This design was run with modified .lib files in place of the original ASAP7 PDK's. Gate delays, capacitances and power were changed (see the excerpt below), so these are not the results of the original ASAP7. The PDK's .lef, .gds and wire RC files are unchanged.

<file path="src/rtl/jtkicker_objscan_if.sv">
// Draw/busy handshake between the object-table scanner and the line object drawer.
// The scanner presents the attributes of the object it is requesting.
interface jtkicker_objscan_if;
    logic       draw;
    logic       busy;
    logic [7:0] xpos;
    logic [3:0] ysub;
    logic [4:0] pal;
    logic       hflip;
    logic       vflip;
    logic [7:0] code;

    modport master (output draw, xpos, ysub, pal, hflip, vflip, code, input busy);
    modport slave  (input draw, xpos, ysub, pal, hflip, vflip, code, output busy);
endinterface

</file>
<file path="src/rtl/jtkicker_objscan.sv">
// Walks the object RAM once per line, highest entry first, and hands every
// vertically visible object to the line drawer over the draw/busy handshake.
module jtkicker_objscan #(
    parameter int         OBJMAX    = 24,
    parameter logic [7:0] YOFFSET   = 8'd0,
    parameter logic [7:0] XFLIP_REF = 8'd240
) (
    input  logic        clk,
    input  logic        rst,
    input  logic        cen2,
    input  logic        hinit_x,
    input  logic [7:0]  vrender,
    input  logic        flip,
    output logic [6:0]  ram_addr,
    input  logic [7:0]  ram_dout,
    output logic        done,
    jtkicker_objscan_if.master obj
);
    localparam logic [4:0] LAST = 5'(OBJMAX - 1);

    typedef enum logic [2:0] {IDLE, READ, CHECK, REQ, NEXT} state_t;

    state_t     state;
    logic [4:0] entry;
    logic [2:0] rd_cnt;
    logic [7:0] y_r, code_r, attr_r, x_r;
    logic [7:0] dy;
    logic       attr_unused;

    // NOTE: combinational logic assigns every output on every path, so no latch is inferred.
    always_comb begin
        dy = vrender + YOFFSET - y_r;
    end

    assign attr_unused = attr_r[5];

    // NOTE: all state uses non-blocking assignments so every register samples pre-edge values.
    always_ff @(posedge clk or posedge rst) begin
        if (rst) begin
            state     <= IDLE;
            entry     <= '0;
            rd_cnt    <= '0;
            ram_addr  <= '0;
            y_r       <= '0;
            code_r    <= '0;
            attr_r    <= '0;
            x_r       <= '0;
            done      <= 1'b0;
            obj.draw  <= 1'b0;
            obj.xpos  <= '0;
            obj.ysub  <= '0;
            obj.pal   <= '0;
            obj.hflip <= 1'b0;
            obj.vflip <= 1'b0;
            obj.code  <= '0;
        end else if (cen2) begin
            // A line start overrides whatever is in flight; an accepted object keeps drawing.
            if (hinit_x) begin
                obj.draw <= 1'b0;
                done     <= 1'b0;
                entry    <= LAST;
                ram_addr <= {LAST, 2'b00};
                rd_cnt   <= '0;
                state    <= READ;
            end else begin
                case (state)
                    IDLE: ;
                    READ: begin
                        // Address runs one cen2 ahead of the captured byte.
                        if (rd_cnt < 3'd3) ram_addr[1:0] <= rd_cnt[1:0] + 2'd1;
                        case (rd_cnt)
                            3'd1:    y_r    <= ram_dout;
                            3'd2:    code_r <= ram_dout;
                            3'd3:    attr_r <= ram_dout;
                            3'd4:    x_r    <= ram_dout;
                            default: ;
                        endcase
                        rd_cnt <= rd_cnt + 3'd1;
                        if (rd_cnt == 3'd4) state <= CHECK;
                    end
                    CHECK: begin
                        if (dy[7:4] == 4'd0) begin
                            obj.xpos  <= flip ? XFLIP_REF - x_r : x_r;
                            obj.ysub  <= dy[3:0];
                            obj.pal   <= attr_r[4:0];
                            obj.hflip <= attr_r[6] ^ flip;
                            obj.vflip <= attr_r[7] ^ flip;
                            obj.code  <= code_r;
                            state     <= REQ;
                        end else begin
                            state <= NEXT;
                        end
                    end
                    REQ: begin
                        if (!obj.draw) begin
                            if (!obj.busy) obj.draw <= 1'b1;
                        end else if (obj.busy) begin
                            obj.draw <= 1'b0;
                            state    <= NEXT;
                        end
                    end
                    NEXT: begin
                        if (entry == 5'd0) begin
                            done  <= 1'b1;
                            state <= IDLE;
                        end else begin
                            entry    <= entry - 5'd1;
                            ram_addr <= {entry - 5'd1, 2'b00};
                            rd_cnt   <= '0;
                            state    <= READ;
                        end
                    end
                    default: state <= IDLE;
                endcase
            end
        end
    end
endmodule

</file>
<file path="src/flat_wrapper.sv">
// flat-port wrapper written by rule: the top's interface ports become plain ports
module jtkicker_objscan_flat 
#(
    parameter int         OBJMAX    = 24,
    parameter logic [7:0] YOFFSET   = 8'd0,
    parameter logic [7:0] XFLIP_REF = 8'd240
)
  (clk, rst, cen2, hinit_x, vrender, flip, ram_addr, ram_dout, done, obj_draw, obj_xpos, obj_ysub, obj_pal, obj_hflip, obj_vflip, obj_code, obj_busy);
  jtkicker_objscan_if obj_i ();
  input  logic clk;
  input  logic rst;
  input  logic cen2;
  input  logic hinit_x;
  input  logic [7:0] vrender;
  input  logic flip;
  output logic [6:0] ram_addr;
  input  logic [7:0] ram_dout;
  output logic done;
  output wire logic [$bits(obj_i.draw)-1:0] obj_draw;
  output wire logic [$bits(obj_i.xpos)-1:0] obj_xpos;
  output wire logic [$bits(obj_i.ysub)-1:0] obj_ysub;
  output wire logic [$bits(obj_i.pal)-1:0] obj_pal;
  output wire logic [$bits(obj_i.hflip)-1:0] obj_hflip;
  output wire logic [$bits(obj_i.vflip)-1:0] obj_vflip;
  output wire logic [$bits(obj_i.code)-1:0] obj_code;
  input wire logic [$bits(obj_i.busy)-1:0] obj_busy;
  assign obj_draw = obj_i.draw;
  assign obj_xpos = obj_i.xpos;
  assign obj_ysub = obj_i.ysub;
  assign obj_pal = obj_i.pal;
  assign obj_hflip = obj_i.hflip;
  assign obj_vflip = obj_i.vflip;
  assign obj_code = obj_i.code;
  assign obj_i.busy = obj_busy;
  jtkicker_objscan #(.OBJMAX(OBJMAX), .YOFFSET(YOFFSET), .XFLIP_REF(XFLIP_REF)) u_core (.clk(clk), .rst(rst), .cen2(cen2), .hinit_x(hinit_x), .vrender(vrender), .flip(flip), .ram_addr(ram_addr), .ram_dout(ram_dout), .done(done), .obj(obj_i));
endmodule
</file>
<file path="config.mk">
export PLATFORM = asap7
export DESIGN_NAME = jtkicker_objscan_flat
export DESIGN_NICKNAME = d
export VERILOG_FILES = /design/src/rtl/jtkicker_objscan_if.sv /design/src/rtl/jtkicker_objscan.sv /design/src/flat_wrapper.sv
export SDC_FILE = /design/constraint.sdc
export NUM_CORES = 1
export LEC_CHECK = 0
export CORE_ASPECT_RATIO = 1.2
export CORE_MARGIN = 1
export CORE_UTILIZATION = 60
export CORNER = TC
export DETAILED_ROUTE_END_ITERATION = 7
export DONT_BUFFER_PORTS = 1
export HOLD_SLACK_MARGIN = 3.0
export PLACE_DENSITY = 0.78
export SLEW_MARGIN = 20
export SYNTH_ARGS = -nofsm -noshare
export SYNTH_HDL_FRONTEND = slang
export SYNTH_SLANG_ARGS = --single-unit
export TC_NLDM_LIB_FILES = /design/modified/asap7sc7p5t_AO_RVT_TT_nldm_211120.lib /design/modified/asap7sc7p5t_INVBUF_RVT_TT_nldm_220122.lib /design/modified/asap7sc7p5t_OA_RVT_TT_nldm_211120.lib /design/modified/asap7sc7p5t_SIMPLE_RVT_TT_nldm_211120.lib /design/modified/asap7sc7p5t_SEQ_RVT_TT_nldm_220123.lib
</file>
<file path="constraint.sdc">
# times in ps, capacitances in fF
create_clock -name clk -period 500 [get_ports clk]
set_input_delay 150 -clock clk [delete_from_list [all_inputs] [get_ports clk]]
set_output_delay 150 -clock clk [all_outputs]
set_load 3 [all_outputs]
</file>
<file path="asap7_excerpts/config.mk">
# From asap7/config.mk (excerpt)
# The design's config.mk overrides what is set with ?=.
export DONT_USE_CELLS          = *x1p*_ASAP7* *xp*_ASAP7*
export DONT_USE_CELLS          += SDF* ICG*
export IO_PLACER_H             ?= M4
export IO_PLACER_V             ?= M5
export PLACE_DENSITY ?= 0.60
export MIN_ROUTING_LAYER       ?= M2
export MIN_CLK_ROUTING_LAYER   ?= M4
export MAX_ROUTING_LAYER       ?= M7
</file>
<file path="asap7_excerpts/tech.lef">
# From asap7/lef/asap7_tech_1x_201209.lef (excerpt)
LAYER M2
  TYPE ROUTING ;
  DIRECTION HORIZONTAL ;
  WIDTH 0.018 ;
  PITCH 0.045 0.036 ;
END M2
LAYER M3
  TYPE ROUTING ;
  DIRECTION VERTICAL ;
  PITCH 0.036 ;
  WIDTH 0.018 ;
END M3
LAYER M4
  TYPE ROUTING ;
  DIRECTION HORIZONTAL ;
  PITCH 0.048 ;
  WIDTH 0.024 ;
END M4
LAYER M5
  TYPE ROUTING ;
  DIRECTION VERTICAL ;
  PITCH 0.048 ;
  WIDTH 0.024 ;
END M5
LAYER M6
  TYPE ROUTING ;
  DIRECTION HORIZONTAL ;
  PITCH 0.064 ;
  WIDTH 0.032 ;
END M6
LAYER M7
  TYPE ROUTING ;
  DIRECTION VERTICAL ;
  PITCH 0.064 ;
  WIDTH 0.032 ;
  TYPE ROUTING ;
  DIRECTION VERTICAL ;
END M7
# From asap7/lef/asap7sc7p5t_28_R_1x_220121a.lef (excerpt)
SITE asap7sc7p5t
  CLASS CORE ;
  SIZE 0.054 BY 0.270 ;
END asap7sc7p5t
</file>
<file path="asap7_excerpts/setRC.tcl">
# From asap7/setRC.tcl (excerpt)
# kohm/um and fF/um, for estimates until the routed wires are extracted.
set_layer_rc -layer M2 -resistance 4.62311E-02 -capacitance 1.84542E-01
set_layer_rc -layer M3 -resistance 3.63251E-02 -capacitance 1.53955E-01
set_layer_rc -layer M4 -resistance 2.03083E-02 -capacitance 1.89434E-01
set_layer_rc -layer M5 -resistance 1.93005E-02 -capacitance 1.71593E-01
set_layer_rc -layer M6 -resistance 1.18619E-02 -capacitance 1.76146E-01
set_layer_rc -layer M7 -resistance 1.25311E-02 -capacitance 1.47030E-01
set_wire_rc -signal -resistance 3.23151E-02 -capacitance 1.73323E-01
set_wire_rc -clock -resistance 5.13971E-02 -capacitance 1.44549E-01
</file>
<file path="asap7_excerpts/modified/cells.lib">
/* modified .lib (not the original values) */
/* An excerpt, not the whole library; the values are the modified ones that the flow read. It holds,
   for a selection of cell families, the type with the most total area after synthesis (run 1). Some
   cells of the worst setup path after synthesis (run 1) are included. Some of that path's arcs have
   their delay table, with only the index points near the path's slews and loads. Of an arc's
   conditions, only those that set its delay on the path are kept. Further tables are examples, with
   their first few index points only. Units and nominal conditions, the same in each file, are given
   once. Other cells, attributes and tables are omitted. */
/* /design/modified/asap7sc7p5t_AO_RVT_TT_nldm_211120.lib (modified) */
library (asap7sc7p5t_AO_RVT_TT_nldm_211120) {
  delay_model : table_lookup;
  capacitive_load_unit (1,ff);
  leakage_power_unit : "1pW";
  time_unit : "1ps";
  voltage_unit : "1V";
  input_threshold_pct_fall : 50;
  input_threshold_pct_rise : 50;
  nom_voltage : 0.7;
  output_threshold_pct_fall : 50;
  output_threshold_pct_rise : 50;
  slew_lower_threshold_pct_fall : 10;
  slew_lower_threshold_pct_rise : 10;
  slew_upper_threshold_pct_fall : 90;
  slew_upper_threshold_pct_rise : 90;
  lu_table_template (delay_template_7x7_x1) {
    variable_1 : input_net_transition;
    variable_2 : total_output_net_capacitance;
  }
  cell (AO21x1_ASAP7_75t_R) {
    area : 0.08748;
    leakage_power () {
      value : 60.6665;
    }
    pin (Y) {
      direction : output;
      function : "(A1 * A2) + (B)";
      max_capacitance : 46.08;
      timing () {
        related_pin : "A2";
        timing_sense : positive_unate;
        timing_type : combinational;
        cell_fall (delay_template_7x7_x1) {
          index_1 ("10, 20");
          index_2 ("0.72, 1.44, 2.88");
          values ( \
            "20.3209, 23.341, 28.467", \
            "23.3386, 26.3504, 31.5679" \
          );
        }
      }
    }
    pin (A1) {
      direction : input;
      capacitance : 0.378097;
      rise_capacitance : 0.378097;
      fall_capacitance : 0.372286;
    }
    pin (A2) {
      direction : input;
      capacitance : 0.387614;
      rise_capacitance : 0.387614;
      fall_capacitance : 0.387335;
    }
    pin (B) {
      direction : input;
      capacitance : 0.388101;
      rise_capacitance : 0.383867;
      fall_capacitance : 0.388101;
    }
  }
}
/* /design/modified/asap7sc7p5t_INVBUF_RVT_TT_nldm_220122.lib (modified) */
library (asap7sc7p5t_INVBUF_RVT_TT_nldm_211120) {
  lu_table_template (delay_template_7x7_x1) {
    variable_1 : input_net_transition;
    variable_2 : total_output_net_capacitance;
  }
  cell (BUFx2_ASAP7_75t_R) {
    area : 0.0729;
    leakage_power () {
      value : 106.412;
    }
    pin (Y) {
      direction : output;
      function : "A";
      max_capacitance : 92.16;
    }
    pin (A) {
      direction : input;
      capacitance : 0.512908;
      rise_capacitance : 0.512908;
      fall_capacitance : 0.512861;
    }
  }
  cell (BUFx6f_ASAP7_75t_R) {
    area : 0.1458;
    pin (Y) {
      direction : output;
      function : "A";
      max_capacitance : 184.32;
      timing () {
        related_pin : "A";
        timing_sense : positive_unate;
        timing_type : combinational;
        cell_rise (delay_template_7x7_x1) {
          index_1 ("20, 40");
          index_2 ("5.76, 11.52");
          values ( \
            "24.3454, 29.0104", \
            "29.9098, 34.626" \
          );
        }
      }
    }
    pin (A) {
      direction : input;
      capacitance : 1.15476;
      rise_capacitance : 1.15362;
      fall_capacitance : 1.15476;
    }
  }
  cell (INVx1_ASAP7_75t_R) {
    area : 0.04374;
    leakage_power () {
      value : 37.3459;
    }
    pin (Y) {
      direction : output;
      function : "!A";
      max_capacitance : 46.08;
      timing () {
        related_pin : "A";
        timing_sense : negative_unate;
        timing_type : combinational;
        cell_fall (delay_template_7x7_x1) {
          index_1 ("20, 40, 80");
          index_2 ("0.72, 1.44");
          values ( \
            "8.99443, 11.9031", \
            "11.8094, 15.8621", \
            "15.4482, 21.1089" \
          );
        }
      }
    }
    pin (A) {
      direction : input;
      capacitance : 0.526939;
      rise_capacitance : 0.526939;
      fall_capacitance : 0.5267;
    }
  }
}
/* /design/modified/asap7sc7p5t_OA_RVT_TT_nldm_211120.lib (modified) */
library (asap7sc7p5t_OA_RVT_TT_nldm_211120) {
  lu_table_template (delay_template_7x7_x1) {
    variable_1 : input_net_transition;
    variable_2 : total_output_net_capacitance;
  }
  power_lut_template (power_template_7x7_x1) {
    variable_1 : input_transition_time;
    variable_2 : total_output_net_capacitance;
  }
  cell (OA21x2_ASAP7_75t_R) {
    area : 0.10206;
    leakage_power () {
      value : 81.7981;
    }
    pin (Y) {
      direction : output;
      function : "(A1 * B) + (A2 * B)";
      max_capacitance : 92.16;
      timing () {
        related_pin : "A1";
        timing_sense : positive_unate;
        timing_type : combinational;
        cell_fall (delay_template_7x7_x1) {
          index_1 ("5, 10");
          index_2 ("1.44, 2.88, 5.76");
          values ( \
            "20.0416, 22.9703, 27.7885", \
            "21.0981, 24.0186, 28.844" \
          );
        }
      }
      internal_power () {
        related_pin : "B";
        when : "(!A1 * A2)";
        rise_power (power_template_7x7_x1) {
          index_1 ("5, 10");
          index_2 ("1.44, 2.88, 5.76");
          values ( \
            "0.171632, 0.179926, 0.188341", \
            "0.167973, 0.176017, 0.184647" \
          );
        }
      }
    }
    pin (A1) {
      direction : input;
      capacitance : 0.538043;
      rise_capacitance : 0.530731;
      fall_capacitance : 0.538043;
    }
    pin (A2) {
      direction : input;
      capacitance : 0.567344;
      rise_capacitance : 0.566406;
      fall_capacitance : 0.567344;
    }
    pin (B) {
      direction : input;
      capacitance : 0.555474;
      rise_capacitance : 0.555474;
      fall_capacitance : 0.548158;
    }
  }
}
/* /design/modified/asap7sc7p5t_SIMPLE_RVT_TT_nldm_211120.lib (modified) */
library (asap7sc7p5t_SIMPLE_RVT_TT_nldm_211120) {
  lu_table_template (delay_template_7x7_x1) {
    variable_1 : input_net_transition;
    variable_2 : total_output_net_capacitance;
  }
  power_lut_template (power_template_7x7_x1) {
    variable_1 : input_transition_time;
    variable_2 : total_output_net_capacitance;
  }
  cell (AND3x1_ASAP7_75t_R) {
    area : 0.08748;
    leakage_power () {
      value : 60.456;
    }
    pin (Y) {
      direction : output;
      function : "(A * B * C)";
      max_capacitance : 46.08;
      timing () {
        related_pin : "B";
        timing_sense : positive_unate;
        timing_type : combinational;
        cell_fall (delay_template_7x7_x1) {
          index_1 ("10, 20");
          index_2 ("0.72, 1.44");
          values ( \
            "11.1249, 12.9433", \
            "13.4356, 15.2582" \
          );
        }
      }
      internal_power () {
        related_pin : "C";
        rise_power (power_template_7x7_x1) {
          index_1 ("5, 10, 20");
          index_2 ("0.72, 1.44");
          values ( \
            "0.0855733, 0.0893062", \
            "0.0827593, 0.0863211", \
            "0.0786108, 0.0818424" \
          );
        }
      }
    }
    pin (A) {
      direction : input;
      capacitance : 0.518984;
      rise_capacitance : 0.51841;
      fall_capacitance : 0.518984;
    }
    pin (B) {
      direction : input;
      capacitance : 0.486653;
      rise_capacitance : 0.486653;
      fall_capacitance : 0.476169;
    }
    pin (C) {
      direction : input;
      capacitance : 0.486015;
      rise_capacitance : 0.486015;
      fall_capacitance : 0.474564;
    }
  }
  cell (FAx1_ASAP7_75t_R) {
    area : 0.20412;
    leakage_power () {
      value : 135.801;
    }
    pin (CON) {
      direction : output;
      function : "(!A * !B) + (!A * !CI) + (!B * !CI)";
      max_capacitance : 46.08;
      timing () {
        related_pin : "CI";
        timing_sense : negative_unate;
        timing_type : combinational;
        when : "(!A * B)";
        cell_rise (delay_template_7x7_x1) {
          index_1 ("5, 10");
          index_2 ("0.72, 1.44");
          values ( \
            "21.4939, 28.2562", \
            "23.2839, 30.018" \
          );
        }
      }
    }
    pin (SN) {
      direction : output;
      function : "(A * B * !CI) + (A * !B * CI) + (!A * B * CI) + (!A * !B * !CI)";
      max_capacitance : 46.08;
    }
    pin (A) {
      direction : input;
      capacitance : 1.49811;
      rise_capacitance : 1.4951;
      fall_capacitance : 1.49811;
    }
    pin (B) {
      direction : input;
      capacitance : 1.6373;
      rise_capacitance : 1.63661;
      fall_capacitance : 1.6373;
    }
    pin (CI) {
      direction : input;
      capacitance : 1.22546;
      rise_capacitance : 1.22369;
      fall_capacitance : 1.22546;
    }
  }
  cell (NAND2x1_ASAP7_75t_R) {
    area : 0.08748;
    leakage_power () {
      value : 46.5301;
    }
    pin (Y) {
      direction : output;
      function : "(!A) + (!B)";
      max_capacitance : 46.08;
    }
    pin (A) {
      direction : input;
      capacitance : 0.891165;
      rise_capacitance : 0.891165;
      fall_capacitance : 0.858574;
    }
    pin (B) {
      direction : input;
      capacitance : 0.891298;
      rise_capacitance : 0.889959;
      fall_capacitance : 0.891298;
    }
  }
  cell (NAND2x2_ASAP7_75t_R) {
    area : 0.1458;
    pin (Y) {
      direction : output;
      function : "(!A) + (!B)";
      max_capacitance : 92.16;
      timing () {
        related_pin : "B";
        timing_sense : negative_unate;
        timing_type : combinational;
        cell_rise (delay_template_7x7_x1) {
          index_1 ("5, 10, 20, 40");
          index_2 ("1.44, 2.88, 5.76, 11.52");
          values ( \
            "8.55846, 11.6375, 17.5814, 29.141", \
            "10.295, 13.3457, 19.2224, 30.8196", \
            "13.4508, 16.9193, 22.8014, 34.3481", \
            "17.9853, 22.6464, 30.0821, 42.0118" \
          );
        }
      }
    }
    pin (A) {
      direction : input;
      capacitance : 1.72985;
      rise_capacitance : 1.72985;
      fall_capacitance : 1.66279;
    }
    pin (B) {
      direction : input;
      capacitance : 1.83557;
      rise_capacitance : 1.83433;
      fall_capacitance : 1.83557;
    }
  }
  cell (NOR2x1_ASAP7_75t_R) {
    area : 0.08748;
    leakage_power () {
      value : 35.287;
    }
    pin (Y) {
      direction : output;
      function : "(!A * !B)";
      max_capacitance : 46.08;
      timing () {
        related_pin : "A";
        timing_sense : negative_unate;
        timing_type : combinational;
        cell_rise (delay_template_7x7_x1) {
          index_1 ("5, 10");
          index_2 ("0.72, 1.44, 2.88");
          values ( \
            "7.78677, 10.1407, 14.778", \
            "9.04829, 11.4208, 16.0822" \
          );
        }
      }
    }
    pin (A) {
      direction : input;
      capacitance : 0.811102;
      rise_capacitance : 0.780632;
      fall_capacitance : 0.811102;
    }
    pin (B) {
      direction : input;
      capacitance : 0.823916;
      rise_capacitance : 0.823916;
      fall_capacitance : 0.821915;
    }
  }
  cell (OR2x2_ASAP7_75t_R) {
    area : 0.08748;
    leakage_power () {
      value : 88.6097;
    }
    pin (Y) {
      direction : output;
      function : "(A) + (B)";
      max_capacitance : 92.16;
      timing () {
        related_pin : "B";
        timing_sense : positive_unate;
        timing_type : combinational;
        cell_fall (delay_template_7x7_x1) {
          index_1 ("5, 10");
          index_2 ("1.44, 2.88");
          values ( \
            "16.1455, 18.5879", \
            "17.1101, 19.541" \
          );
        }
      }
    }
    pin (A) {
      direction : input;
      capacitance : 0.405374;
      rise_capacitance : 0.396366;
      fall_capacitance : 0.405374;
    }
    pin (B) {
      direction : input;
      capacitance : 0.416611;
      rise_capacitance : 0.416611;
      fall_capacitance : 0.415647;
    }
  }
  cell (TIEHIx1_ASAP7_75t_R) {
    area : 0.04374;
    leakage_power () {
      value : 0.561173;
    }
    pin (H) {
      direction : output;
      function : "1";
    }
  }
  cell (XNOR2x2_ASAP7_75t_R) {
    area : 0.16038;
    leakage_power () {
      value : 111.172;
    }
    pin (Y) {
      direction : output;
      function : "(A * B) + (!A * !B)";
      max_capacitance : 92.16;
      timing () {
        related_pin : "A";
        timing_sense : positive_unate;
        timing_type : combinational;
        when : "B";
        cell_rise (delay_template_7x7_x1) {
          index_1 ("5, 10, 20");
          index_2 ("1.44, 2.88, 5.76");
          values ( \
            "25.2488, 29.5099, 36.8276", \
            "26.5801, 30.8406, 38.1598", \
            "29.1722, 33.4186, 40.7105" \
          );
        }
      }
    }
    pin (A) {
      direction : input;
      capacitance : 0.865663;
      rise_capacitance : 0.86187;
      fall_capacitance : 0.865663;
    }
    pin (B) {
      direction : input;
      capacitance : 0.83691;
      rise_capacitance : 0.83691;
      fall_capacitance : 0.743835;
    }
  }
}
/* /design/modified/asap7sc7p5t_SEQ_RVT_TT_nldm_220123.lib (modified) */
library (asap7sc7p5t_SEQ_RVT_TT_nldm_220123) {
  lu_table_template (delay_template_7x7) {
    variable_1 : input_net_transition;
    variable_2 : total_output_net_capacitance;
  }
  power_lut_template (passive_power_template_7x1) {
    variable_1 : input_transition_time;
  }
  cell (DFFASRHQNx1_ASAP7_75t_R) {
    area : 0.37908;
    leakage_power () {
      value : 161.591;
    }
    pin (QN) {
      direction : output;
      function : "IQN";
      max_capacitance : 46.08;
      timing () {
        related_pin : "CLK";
        timing_sense : non_unate;
        timing_type : rising_edge;
        cell_rise (delay_template_7x7) {
          index_1 ("5, 10");
          index_2 ("0.72, 1.44");
          values ( \
            "43.0802, 47.437", \
            "44.529, 48.8843" \
          );
        }
      }
    }
    pin (CLK) {
      direction : input;
      capacitance : 0.467528;
      rise_capacitance : 0.467528;
      fall_capacitance : 0.465707;
      internal_power () {
        when : "(!D * !RESETN * !SETN * !QN)";
        rise_power (passive_power_template_7x1) {
          index_1 ("5, 10, 20");
          values ( \
            "0.210941, 0.208645, 0.20479" \
          );
        }
      }
    }
    pin (D) {
      direction : input;
      capacitance : 0.567296;
      rise_capacitance : 0.567296;
      fall_capacitance : 0.564343;
    }
    pin (RESETN) {
      direction : input;
      capacitance : 0.747188;
      rise_capacitance : 0.747188;
      fall_capacitance : 0.744697;
    }
    pin (SETN) {
      direction : input;
      capacitance : 1.09024;
      rise_capacitance : 1.08801;
      fall_capacitance : 1.09024;
    }
    ff (IQN,IQNN) {
      clear : "!SETN";
      clocked_on : "CLK";
      next_state : "!D";
      preset : "!RESETN";
    }
  }
}
</file>
The following results are with the modified .lib, not the original.
# After elaboration in Yosys (flattened, before gate mapping)
# Index checks and enable logic that the tools add are counted.
dict set report word_totals {
  word_cells 84
  output_inout_bits 36
  regBits 79
}
dict set report classes {
  order_cmp 1
  bitwise 3
  eq_ne 15
  reduce_logical 18
  mux 25
  n_addsub 5
}
# op n
set ops {}
lappend ops {{$reduce_and 4->1} 6}
lappend ops {{$mux 3} 7}
lappend ops {{$mux 5} 4}
lappend ops {{$pmux 3 s5} 1}
lappend ops {{$mux 7} 2}
lappend ops {{$eq 3x2->1 const B} 4}
lappend ops {{$ne 3x2->1 const B} 3}
lappend ops {{$reduce_and 3->1} 3}
lappend ops {{$mux 8} 1}
lappend ops {{$sub 8x8->8} 1}
lappend ops {{$sub 8x8->8 const A} 1}
lappend ops {{$mux 1} 7}
lappend ops {{$eq 3x1->1 const B} 2}
lappend ops {{$eq 3x3->1 const B} 2}
lappend ops {{$ne 3x3->1 const B} 2}
lappend ops {{$pmux 3 s2} 1}
lappend ops {{$reduce_bool 2->1} 3}
lappend ops {{$logic_not 5->1} 1}
lappend ops {{$reduce_and 5->1} 1}
lappend ops {{$sub 5x1->5 const B} 1}
lappend ops {{$logic_not 4->1} 1}
lappend ops {{$ne 2x2->1 const B} 2}
lappend ops {{$pmux 2 s2} 1}
lappend ops {{$add 3x1->3 const B} 1}
lappend ops {{8 further kinds} 9}

# Longest topological paths before layout
# Gate-level depths: netlist (run 1).
dict set report logic_depth {
  ltp_word 5
  mapped_depth 13
}

# Worst setup path before layout (run 1)
# Ideal clock, no wire load.
dict set report synth_timing {
  path_kind {input-to-reg}
  startpoint {input vrender[0]}
  endpoint {register u_core.obj.xpos[1] (netlist name)}
  cell_stages 13
  t_arrival_ps 419.3
  setup_slack_ps 65.2
  setup_time_ps 15.6
  required_ps 484.4
  cell_sequence {OR2x2 -> BUFx2 -> FAx1 -> INVx1 -> AO21x1 -> AO221x1 -> AND3x1 -> OA21x2 -> BUFx4f -> NAND2x2 -> BUFx6f -> AO21x1 -> BUFx3}
}
dict set report synth_via {
  elab_chain_len 3
}
# item line
set synth_rtl {}
lappend synth_rtl {{from (decl)} flat_wrapper.sv:14} ;# input logic [7:0] vrender;
lappend synth_rtl {{$sub 8x8->8} jtkicker_objscan.sv:32} ;# dy = vrender + YOFFSET - y_r;
lappend synth_rtl {{$logic_not 4->1} jtkicker_objscan.sv:82} ;# if (dy[7:4] == 4'd0) begin
lappend synth_rtl {{$reduce_and 4->1 (no source line)} n/a}
# Every way passes these cells.
# A chain may end at the register's enable or synchronous reset.

# Final worst setup path (run 1)
dict set report layout_timing {
  startpoint {input vrender[0]}
  endpoint {register u_core.obj.xpos[5] (netlist name)}
}
dict set report layout_via {
  elab_chain_len 3
}
# item line
set layout_rtl {}
lappend layout_rtl {{$sub 8x8->8} jtkicker_objscan.sv:32}
lappend layout_rtl {{$logic_not 4->1} jtkicker_objscan.sv:82}
lappend layout_rtl {{$reduce_and 4->1 (no source line)} n/a}
# Every way passes these cells.

# The excerpt's cells in the synthesized netlist (run 1)
# cell_type n area_um2
set synth_cell_usage {}
lappend synth_cell_usage {DFFASRHQNx1 73 27.673}
lappend synth_cell_usage {OA21x2 39 3.980}
lappend synth_cell_usage {AND3x1 40 3.499}
lappend synth_cell_usage {NAND2x1 36 3.149}
lappend synth_cell_usage {AO21x1 32 2.799}
lappend synth_cell_usage {INVx1 52 2.274}
lappend synth_cell_usage {BUFx2 30 2.187}
lappend synth_cell_usage {XNOR2x2 13 2.085}
lappend synth_cell_usage {NOR2x1 8 0.700}
lappend synth_cell_usage {OR2x2 7 0.612}
lappend synth_cell_usage {FAx1 1 0.204}
lappend synth_cell_usage {BUFx6f 1 0.146}
lappend synth_cell_usage {NAND2x2 1 0.146}
lappend synth_cell_usage {TIEHIx1 1 0.044}
lappend synth_cell_usage {{types not in the excerpt (23)} 79 9.521}
lappend synth_cell_usage {{all cells} 413 59.020}

# Slew, load and delay along the worst setup path after synthesis (run 1)
# Ideal clock, no wire load.
dict set report synth_launch {
  path_kind {input-to-reg}
  port_arrival_ps 150.0
}
# cell_type arc edges input_slew_ps output_load_fF cell_delay_ps
set synth_path_arcs {}
lappend synth_path_arcs {OR2x2 {B -> Y} {fall -> fall} 0.0 0.51 13.6}
lappend synth_path_arcs {BUFx2 {A -> Y} {fall -> fall} 6.0 1.23 20.2}
lappend synth_path_arcs {FAx1 {CI -> CON} {fall -> rise} 9.9 1.36 29.3}
lappend synth_path_arcs {INVx1 {A -> Y} {rise -> fall} 54.2 0.96 14.6}
lappend synth_path_arcs {AO21x1 {A2 -> Y} {fall -> fall} 16.4 0.72 22.3}
lappend synth_path_arcs {AO221x1 {B1 -> Y} {fall -> fall} 10.5 1.23 30.8}
lappend synth_path_arcs {AND3x1 {B -> Y} {fall -> fall} 15.8 0.94 13.0}
lappend synth_path_arcs {OA21x2 {A1 -> Y} {fall -> fall} 6.7 0.96 19.4}
lappend synth_path_arcs {BUFx4f {A -> Y} {fall -> fall} 8.2 6.29 24.4}
lappend synth_path_arcs {NAND2x2 {B -> Y} {fall -> rise} 16.7 4.38 18.8}
lappend synth_path_arcs {BUFx6f {A -> Y} {rise -> rise} 26.2 6.02 26.3}
lappend synth_path_arcs {AO21x1 {A2 -> Y} {rise -> rise} 14.9 0.60 19.2}
lappend synth_path_arcs {BUFx3 {A -> Y} {rise -> rise} 10.4 0.57 17.4}
dict set report synth_path_end {
  t_arrival_ps 419.3
  required_ps 484.4
  setup_slack_ps 65.2
}

The following results are with the modified .lib, not the original.
==> results.ini, run 1 <==
[synthesis]
avgSynthCellArea_um2 = 0.1429
synth_most_common_cell = DFFASRHQNx1
async_flop_share_pct = 100.0
yosysTopAreaCellShare_pct = 46.89
yosys-top-cells-area = DFFASRHQNx1 (47%), OA21x2 (6.7%), AND3x1 (5.9%), NAND2x1 (5.3%), AO21x1 (4.7%)
netlist_top_cells_count = DFFASRHQNx1 (73), INVx1 (52), AND3x1 (40)
seq_area_frac_synth_pct = 46.89
yosysTopAreaCell = DFFASRHQNx1
syn-cell-area_um2 = 59.02
ys_warn_count = 1
synthFlopType = DFFASRHQNx1
syn_inst = 413
synth_seq_cells = 73
ys_types = 37

[route]
antenna_left = 0
viasPerCell = 6.643
drt_iter0_markers = 84
num_vias = 3587
dr.pass1.iters = 4
drc = 0
drt-total-wl_um = 991
routedWlPerCell_um = 1.835

[placed_design]
place_area_um2 = 61.75
io_buffers = 0
dp_worst_setup_slack_ps = 59.22
gp_congestion = 0.5657
hpwl_um = 764.1

[finish]
fin_area_um2 = 62.71
drive_gt1_share_pct = 21.00
syn_to_final_growth_pct = 6.250
nNetsFinal = 484
fin_util_pct = 66.04
diodes = 0

[global_route]
grt_pass1_vias = 3217
grt_max_degree = 48
grt_usage_pct = 8.808
grt_pass1_wl_um = 1602
grt_overflow = 0

[job]
drv_cap = 0

[timing]
setup_viol = 0
slew_headroom_pct = 42.71
rsz0062_at_grt = false
setup-tns-final_ps = 0
final_max_slew_viol_count = 0
holdWs_ps = 45.18
period_minus_slack_ps = 373.3
worst_pin_slew_ps = 183.3
fmax_mhz = 2679
finalCritPeriodShare_pct = 74.65
fin_skew_ps = 6.050
setup_ws_ps = 126.7
finalHoldViolCount = 0

[clock_network]
cts_tree = built
cts.repair.resized = 0
clock-sinks = 73
clock-root-buffer = BUFx2
insertion_delay_ps = 69
clock_path_buffers = 2
clk_pin_slew_ps = 34
cts_buffers = 9
postCtsSetupRepairBufs = 0
hold_buffers = 0
ctsHtreeMaxLevel = 3

[worst_setup_path]
crit_start = vrender[0]
r2r_slack_ps = 136
path_class = in -> reg
ff2ff_path_depth = 9
r2r-start = u_core.y_r[0]$_DFFE_PP0P_
worst_setup_path_end_kind = flop
crit_required_ps = 550
critPathArrivalTime_ps = 424
startpoint_type = input port
crit_end = u_core.obj.xpos[5]$_DFFE_PP0P_
cp_max_fo = 28
r2r_end = u_core.obj.xpos[5]$_DFFE_PP0P_

[floorplan]
die_height_um = 12.86
placementRows = 39
dieArea_um2 = 142.2
die_w_um = 11.05
initial_core_util_pct = 62.15
core_um2 = 94.96
top_level_ports = 58

[hold_path]
hold_class = reg -> reg

[pwr]
peakVddDrop_v = 0.002054
p_leak_nw = 23.76
p_per_area_nw_per_um2 = 8178

[run_status]
status = complete, no violations

==> flip-flops by register name, indices dropped and copies added (netlist names) <==
signal / count
u_core.obj.ysub: 4
u_core.code_r: 8
u_core.x_r: 8
u_core.obj.code: 8
u_core.obj.xpos: 8
u_core.entry: 5
u_core.y_r: 8
u_core.obj.draw: 1
u_core.done: 1
u_core.attr_r: 7
u_core.obj.hflip: 1
u_core.obj.vflip: 1
u_core.ram_addr: 2
u_core.state: 3
u_core.rd_cnt: 3
u_core.obj.pal: 5
==> cell families (layout without fill, tap and decap cells) <==
family                     after synthesis  count (layout)  synth area share [%]
DFF                                     73              73                 46.89
AOI/OAI and AO/OA                      108             108                 19.44
xor gates and xnor gates                23              23                 6.374
and+or+nand+nor                        117             117                 17.81
adders and majority gates                2               2                0.5682
other                                    1              73               0.07411
buffers and inverters                   89              66                 8.844
==> per-stage QoR <==
stage	total power, mW	cells
CTS	0.5124	540
global placement	0.4383	528
detailed placement	0.4418	528
finish	0.5128	540
floorplan	0.4287	485
global route	0.5318	540
==> placed cells by master (no fill, tap or decap), drive strengths merged <==
cell type / n
NOR3: 1
FA: 1
XOR2: 5
OA222: 1
OA21: 39
NAND2: 37
AND2: 11
AOI22: 2
OA211: 2
AO221: 1
BUF: 13
AOI211: 2
OAI22: 2
AO22: 2
XNOR2: 18
AND5: 1
OR2: 7
TIEHI: 73
AO21: 32
INV: 53
AND4: 5
MAJ: 1
OA22: 1
OAI21: 2
OR4: 2
AND3: 40
AOI21: 21
NOR2: 8
OR3: 5
AO32: 1
DFFASRHQN: 73
==> critical path, cell delays in order <==
cell	delay (ps)
OR2x2	15
FAx1	30
INVx1	16
AO21x1	24
AO221x1	32
AND3x1	13
OA21x2	42
NAND2x2	62
AO21x1	33
==> layout make-up <==
cell class	instances	area, µm²
fillers	537	32.25
flip-flops and latches	73	27.67
repair buffers	2	0.2333
inverters	52	2.289
multi-input cells	250	26.08
well taps	78	2.274
clock buffers	11	0.8894
tie cells	73	3.193
clock inverters	1	0.07290
==> worst min path at each step <==
stage | from | to | slack, ps | cells after the start
floorplan | u_core.obj.xpos[6]$_DFFE_PP0P_ | u_core.obj.xpos[6]$_DFFE_PP0P_ | 46 | 1
global route | u_core.obj.code[2]$_DFFE_PP0P_ | u_core.obj.code[2]$_DFFE_PP0P_ | 48 | 1
global placement | u_core.obj.pal[0]$_DFFE_PP0P_ | u_core.obj.pal[0]$_DFFE_PP0P_ | 48 | 1
finish | u_core.obj.pal[1]$_DFFE_PP0P_ | u_core.obj.pal[1]$_DFFE_PP0P_ | 45 | 1
detailed placement | u_core.obj.pal[1]$_DFFE_PP0P_ | u_core.obj.pal[1]$_DFFE_PP0P_ | 48 | 1
CTS | u_core.obj.pal[1]$_DFFE_PP0P_ | u_core.obj.pal[1]$_DFFE_PP0P_ | 46 | 1
==> routing by layer <==
layer / track usage [%] / routed length (µm) / vias up / share of wire [%]
M2: 19.31 / 334 / 1961 / 34
M1: - / - / 1351 / -
M5: 3.918 / 58 / 0 / 5.9
M7: 0 / 0 / - / 0
M6: 0 / 0 / 0 / 0
M3: 17.46 / 496 / 221 / 50
M4: 2.883 / 102 / 54 / 10
==> where the power goes <==
group	switching [mW]	leakage (nW)	internal, mW
clock	0.0547	0.748	0.0195
combinational	0.0942	15.4	0.137
sequential	0.0421	7.64	0.166
total	0.191	23.8	0.322
(Power assumes the default switching activity.)
==> run 2, diff against run 1 <==
--- a/config.mk
+++ b/config.mk
@@ -5,9 +5,10 @@
 export SDC_FILE = /design/constraint.sdc
 export NUM_CORES = 1
 export LEC_CHECK = 0
+export ABC_AREA = 1
 export CORE_ASPECT_RATIO = 1.2
 export CORE_MARGIN = 1
-export CORE_UTILIZATION = 60
+export CORE_UTILIZATION = 57
 export CORNER = TC
 export DETAILED_ROUTE_END_ITERATION = 7
 export DONT_BUFFER_PORTS = 1
==> constraint.sdc (replaced) <==
# times in ps, capacitances in fF
create_clock -name clk -period 310 [get_ports clk]
set_input_delay 93 -clock clk [delete_from_list [all_inputs] [get_ports clk]]
set_output_delay 93 -clock clk [all_outputs]
set_load 3 [all_outputs]
The following results are with the modified .lib, not the original.
==> run 2 against run 1 <==
Critical path depth grew 4. Clock-buffer cell count grew 1. Cell area grew 12%. Combinational power grew to 2.5 times the previous value. Die area grew 15%. Largest cell class is now multi-input combinational cells. Largest power group unchanged.
==> results.ini, run 2 <==
[route]
drt_iter0_markers = 80
viasPerCell = 6.293
antenna_left = 0
routedWlPerCell_um = 1.676
num_vias = 3996
dr_wl_m4_um = 109
drt-total-wl_um = 1064
dr.pass1.iters = 4
drt-m2-wl_um = 369
dr_wl_m3_um = 533
drc = 0

[synthesis]
syn_inst = 508
avgSynthCellArea_um2 = 0.1305
synth_seq_cells = 73
yosysTopAreaCellShare_pct = 41.74
syn-cell-area_um2 = 66.30
ys_types = 29
netlist_top_cells_count = NOR2x1 (90), DFFASRHQNx1 (73), INVx1 (65)
ys_warn_count = 1
yosys-top-cells-area = DFFASRHQNx1 (42%), NOR2x1 (12%), AOI21x1 (7.0%), AO21x1 (5.7%), AND3x1 (5.4%)
synthFlopType = DFFASRHQNx1
yosysTopAreaCell = DFFASRHQNx1
seq_area_frac_synth_pct = 41.74
async_flop_share_pct = 100.0
synth_most_common_cell = NOR2x1

[timing]
fin_skew_ps = 4.367
fmax_mhz = 3446
rsz0062_at_grt = false
finalHoldViolCount = 0
finalCritPeriodShare_pct = 93.61
final_max_slew_viol_count = 0
worst_pin_slew_ps = 99.57
slew_headroom_pct = 68.89
period_minus_slack_ps = 290.2
setup_ws_ps = 19.80
setup_viol = 0

[pwr]
p_per_area_nw_per_um2 = 15870
total_power_mw = 1.112
p_leak_nw = 25.07
peakVddDrop_v = 0.005873

[placed_design]
dp_worst_setup_slack_ps = -11.66
place_inst = 622
io_buffers = 0
place_area_um2 = 68.83
hpwl_um = 829
gp_congestion = 0.5507

[floorplan]
placementRows = 43
die_height_um = 13.81
dieArea_um2 = 163.6
initial_core_util_pct = 58.42
top_level_ports = 58
core_um2 = 113.5
die_w_um = 11.84

[worst_setup_path]
startpoint_type = flop
crit_required_ps = 364
path_class = reg -> reg
cp_max_fo = 14
critPathArrivalTime_ps = 344
ff2ff_path_depth = 13
worst_setup_path_end_kind = flop

[global_route]
grt_pass1_vias = 3827
grt_max_degree = 50
grt_pass1_wl_um = 1764
grt_usage_pct = 8.309
grt_overflow = 0

[clock_network]
clock_path_buffers = 2
hold_buffers = 0
postCtsSetupRepairBufs = 0
cts_tree = built
clock-sinks = 73
clock-root-buffer = BUFx4
clk_pin_slew_ps = 24
cts.repair.resized = 0
cts_buffers = 9
insertion_delay_ps = 69
ctsHtreeMaxLevel = 3

[job]
drv_cap = 0

[finish]
nNetsFinal = 570
fillers = 605
final_cell_mix = NOR2x1 (89), DFFASRHQNx1 (73), TIEHIx1 (73), INVx1 (62), AO21x1 (43)
fin_area_um2 = 70.06
finalNonFillerCells = 635
diodes = 0
final_common_cell = NOR2x1
drive_gt1_share_pct = 14.94
syn_to_final_growth_pct = 5.674
fin_util_pct = 61.74

[hold_path]
hold_class = in -> reg
hold_depth = 1

[run_status]
status = complete, no violations

==> run 2: layer usage <==
metal | vias up | share of wire, % | GRT usage (%)
M7 | - | 0 | 0
M4 | 50 | 10 | 3.211
M5 | 0 | 4.8 | 3.433
M3 | 207 | 50 | 16.67
M6 | 0 | 0 | 0
M1 | 1567 | - | -
M2 | 2172 | 35 | 17.57
==> run 2: where the power goes <==
part	internal [mW]	switching [mW]
Clock	0.0467	0.0866
Combinational	0.268	0.310
Sequential	0.322	0.0790
==> run 2: final timing paths <==
check	to	start	slack, ps
setup / recovery	u_core.obj.xpos[7]$_DFFE_PP0P_	u_core.y_r[0]$_DFFE_PP0P_	20
hold / removal	u_core.x_r[6]$_DFFE_PP0P_	ram_dout[6]	28
setup reg to reg	u_core.obj.xpos[7]$_DFFE_PP0P_	u_core.y_r[0]$_DFFE_PP0P_	20
hold reg to reg	u_core.ram_addr[1]$_DFFE_PP0P_	u_core.ram_addr[1]$_DFFE_PP0P_	48
max in group asynchronous	u_core.code_r[6]$_DFFE_PP0P_	rst	181
min in group asynchronous	u_core.obj.xpos[5]$_DFFE_PP0P_	rst	28
==> run 2: area by class of cell <==
cell class / instances / area, µm² / area share, %
inverters: 68 / 3.062 / 4.370
multi-input cells: 308 / 30.82 / 44.00
repair buffers: 14 / 1.575 / 2.248
flip-flops and latches: 73 / 27.67 / 39.50
clock buffers: 12 / 1.137 / 1.623
tie cells: 73 / 3.193 / 4.558
well taps: 86 / 2.508 / 3.580
clock inverters: 1 / 0.08748 / 0.1249
==> run 2: cell families after synthesis <==
family,synth area share [%]
fa+ha+maj,0.3079
xor+xnor,3.145
buf+inv,11.79
simple gates,25.53
other cells,0.06598
flops,41.74
compound gates,17.42
==> run 2: through the flow <==
stage | hold slack, ps | TNS (ps)
finish | 28.14 | 0
global route | 23.56 | 0
CTS | 26.80 | 0
detailed placement | 48.32 | -242.9
global placement | 48.28 | -126.5
floorplan | 45.72 | -23.97
==> run 2: worst max-delay path: stages, from the launching register on <==
cell and delay, ps:
DFFASRHQNx1 59, NOR2x2 13, INVx2 7, FAx1 33
NOR3x1 23, NAND2x1 15, AOI21x1 15, NOR2x1 10
NOR2x1 11, OAI21x1 10, NOR3x2 18, BUFx6f 30
AOI21x1 13, OR2x2 15
==> run 3, diff against run 2 <==
--- a/config.mk
+++ b/config.mk
@@ -14,6 +14,7 @@
 export DONT_BUFFER_PORTS = 1
 export HOLD_SLACK_MARGIN = 3.0
 export PLACE_DENSITY = 0.78
+export SETUP_SLACK_MARGIN = 50.0
 export SLEW_MARGIN = 20
 export SYNTH_ARGS = -nofsm -noshare
 export SYNTH_HDL_FRONTEND = slang
The following results are with the modified .lib, not the original.
==> run 3 against run 2 <==
Sequential power about the same. Largest power group unchanged. First-iteration DRC count is 19% lower. Maximum frequency grew 0.73%. Die area did not move. Register-to-register slack gained 2 ps. Hold slack got worse by 4.4 ps. Highest routed layer unchanged. Sequential cell count is the same. Combinational power rose by 2%.
==> results.ini, run 3 (synthesis results as in run 2) <==
[run_status]
status = complete, no violations

[pwr]
p_per_area_nw_per_um2 = 16060
pwr-share-seq_pct = 35.3
p_leak_nw = 25.63
clkPwrFrac_pct = 12.8
total_power_mw = 1.137
peakVddDrop_v = 0.005836
p_switching_mw = 0.4868
intPower_mw = 0.6502
switching_share_pct = 42.81
p_comb_share_pct = 51.9

[finish]
final_cell_mix = NOR2x1 (87), DFFASRHQNx1 (73), TIEHIx1 (73), INVx1 (62), AO21x1 (43)
final_common_cell = NOR2x1
multi_input_area_um2 = 30.94
fin_util_pct = 62.38
nNetsFinal = 575
fillers = 571
syn_to_final_growth_pct = 6.774
diodes = 0
ff_latch_area_um2 = 27.67
drive_gt1_share_pct = 16.37

[worst_setup_path]
crit_required_ps = 364
critPathArrivalTime_ps = 342
path_class = reg -> reg
worst_setup_path_end_kind = flop
cp_max_fo = 18
startpoint_type = flop

[clock_network]
ctsHtreeMaxLevel = 3
hold_buffers = 0
cts_tree = built
clk_pin_slew_ps = 25
cts_buffers = 9
clock_path_buffers = 2
clock-root-buffer = BUFx4
clock-sinks = 73
insertion_delay_ps = 69

[floorplan]
top_level_ports = 58
initial_core_util_pct = 58.42
core_um2 = 113.5
dieArea_um2 = 163.6
die_w_um = 11.84
die_height_um = 13.81
placementRows = 43

[route]
routedWlPerCell_um = 1.664
dr_wl_m4_um = 107
dr.pass1.iters = 4
viasPerCell = 6.322
antenna_left = 0
routed.top_layer = M5
drc = 0
drt_iter0_markers = 65
dr_wl_m3_um = 539
num_vias = 4059
drt-total-wl_um = 1068
drt-m2-wl_um = 375

[timing]
rsz0062_at_grt = true
fmax_mhz = 3471
final_max_slew_viol_count = 0
finalCritPeriodShare_pct = 92.94
slew_headroom_pct = 64.29
worst_pin_slew_ps = 114.3
setup_viol = 0
period_minus_slack_ps = 288.1
finalHoldViolCount = 0
fin_skew_ps = 4.071

[placed_design]
gp_congestion = 0.5570
hpwl_um = 849.1
io_buffers = 0

[global_route]
grt_max_degree = 41
grt_pass1_wl_um = 1780
grt_overflow = 0
grt_usage_pct = 8.409
grt_pass1_vias = 3724

[hold_path]
hold_class = in -> reg

[job]
drv_cap = 0

## run 3: final cells by class
class                      instances  share of cell area (%)
multi-input combinational        308                   43.71
sequential                        73                   39.09
tie                               73                   4.511
inverter                          68                   4.367
tap                               86                   3.543
timing repair buffer              19                   2.760
clock buffer                      12                   1.668
clock inverter                     3                  0.3502
## run 3: power groups by stage
| stage | clock [mW] | combinational (mW) | sequential [mW] |
|---|---|---|---|
| floorplan | 0 | 0.581 | 0.397 |
| global placement | 0 | 0.572 | 0.405 |
| detailed placement | 0 | 0.581 | 0.407 |
| CTS | 0.147 | 0.587 | 0.401 |
| global route | 0.156 | 0.625 | 0.408 |
| finish | 0.145 | 0.591 | 0.401 |
## run 3: critical path: stages, from the launching register on
cell and delay, ps:
DFFASRHQNx1 59, NOR2x2 13, INVx2 7, FAx1 32, NOR3x1 23, AND2x2 18
OAI21x1 12, NOR2x1 11, NOR2x1 11, OAI21x1 13, NOR3x2 17, BUFx6f 31
AOI21x1 13, NOR2x1 11
## run 3: what timing repair did
| action | in CTS | in global routing |
|---|---|---|
| hold endpoints to repair | 0 | 0 |
| setup buffers | 2 | 2 |
| gates resized for setup | 0 | 2 |
| setup endpoints to repair | 30 | 30 |
| pin swaps | 6 | 0 |
## run 3: metrics by stage
stage          instances  worst slack (ps)  instance area (µm²)  hold slack [ps]  setup TNS (ps)
6_report             642             21.89                70.79            23.79               0
5_1_grt              642             8.946                70.79            20.77               0
3_5_place_dp         623            -12.43                68.89            48.49          -271.5
3_3_place_gp         623            -6.305                68.89            48.48          -120.7
4_1_cts              640             20.91                70.49            22.52               0
2_1_floorplan        580            -5.739                69.77            45.72          -24.40
## run 3: metal layers
layer,up-vias,track usage (%)
M1,1579,-
M2,2238,18.33
M3,204,16.73
M4,38,3.162
M5,0,3.184
M6,0,0
M7,-,0
## run 3: path summary, 6_finish.rpt
| kind | from | end | slack, ps | depth (start not counted) |
|---|---|---|---|---|
| setup / recovery | u_core.y_r[0]$_DFFE_PP0P_ | u_core.obj.ysub[0]$_DFFE_PP0P_ | 22 | 13 |
| hold / removal | hinit_x | u_core.entry[4]$_DFFE_PP0P_ | 24 | 2 |
| setup reg to reg | u_core.y_r[0]$_DFFE_PP0P_ | u_core.obj.ysub[0]$_DFFE_PP0P_ | 22 | 13 |
| hold reg to reg | u_core.ram_addr[0]$_DFFE_PP0P_ | u_core.ram_addr[0]$_DFFE_PP0P_ | 48 | 1 |
| max in group asynchronous | rst | u_core.obj.vflip$_DFFE_PP0P_ | 189 | 2 |
| min in group asynchronous | rst | u_core.obj.xpos[5]$_DFFE_PP0P_ | 30 | 1 |
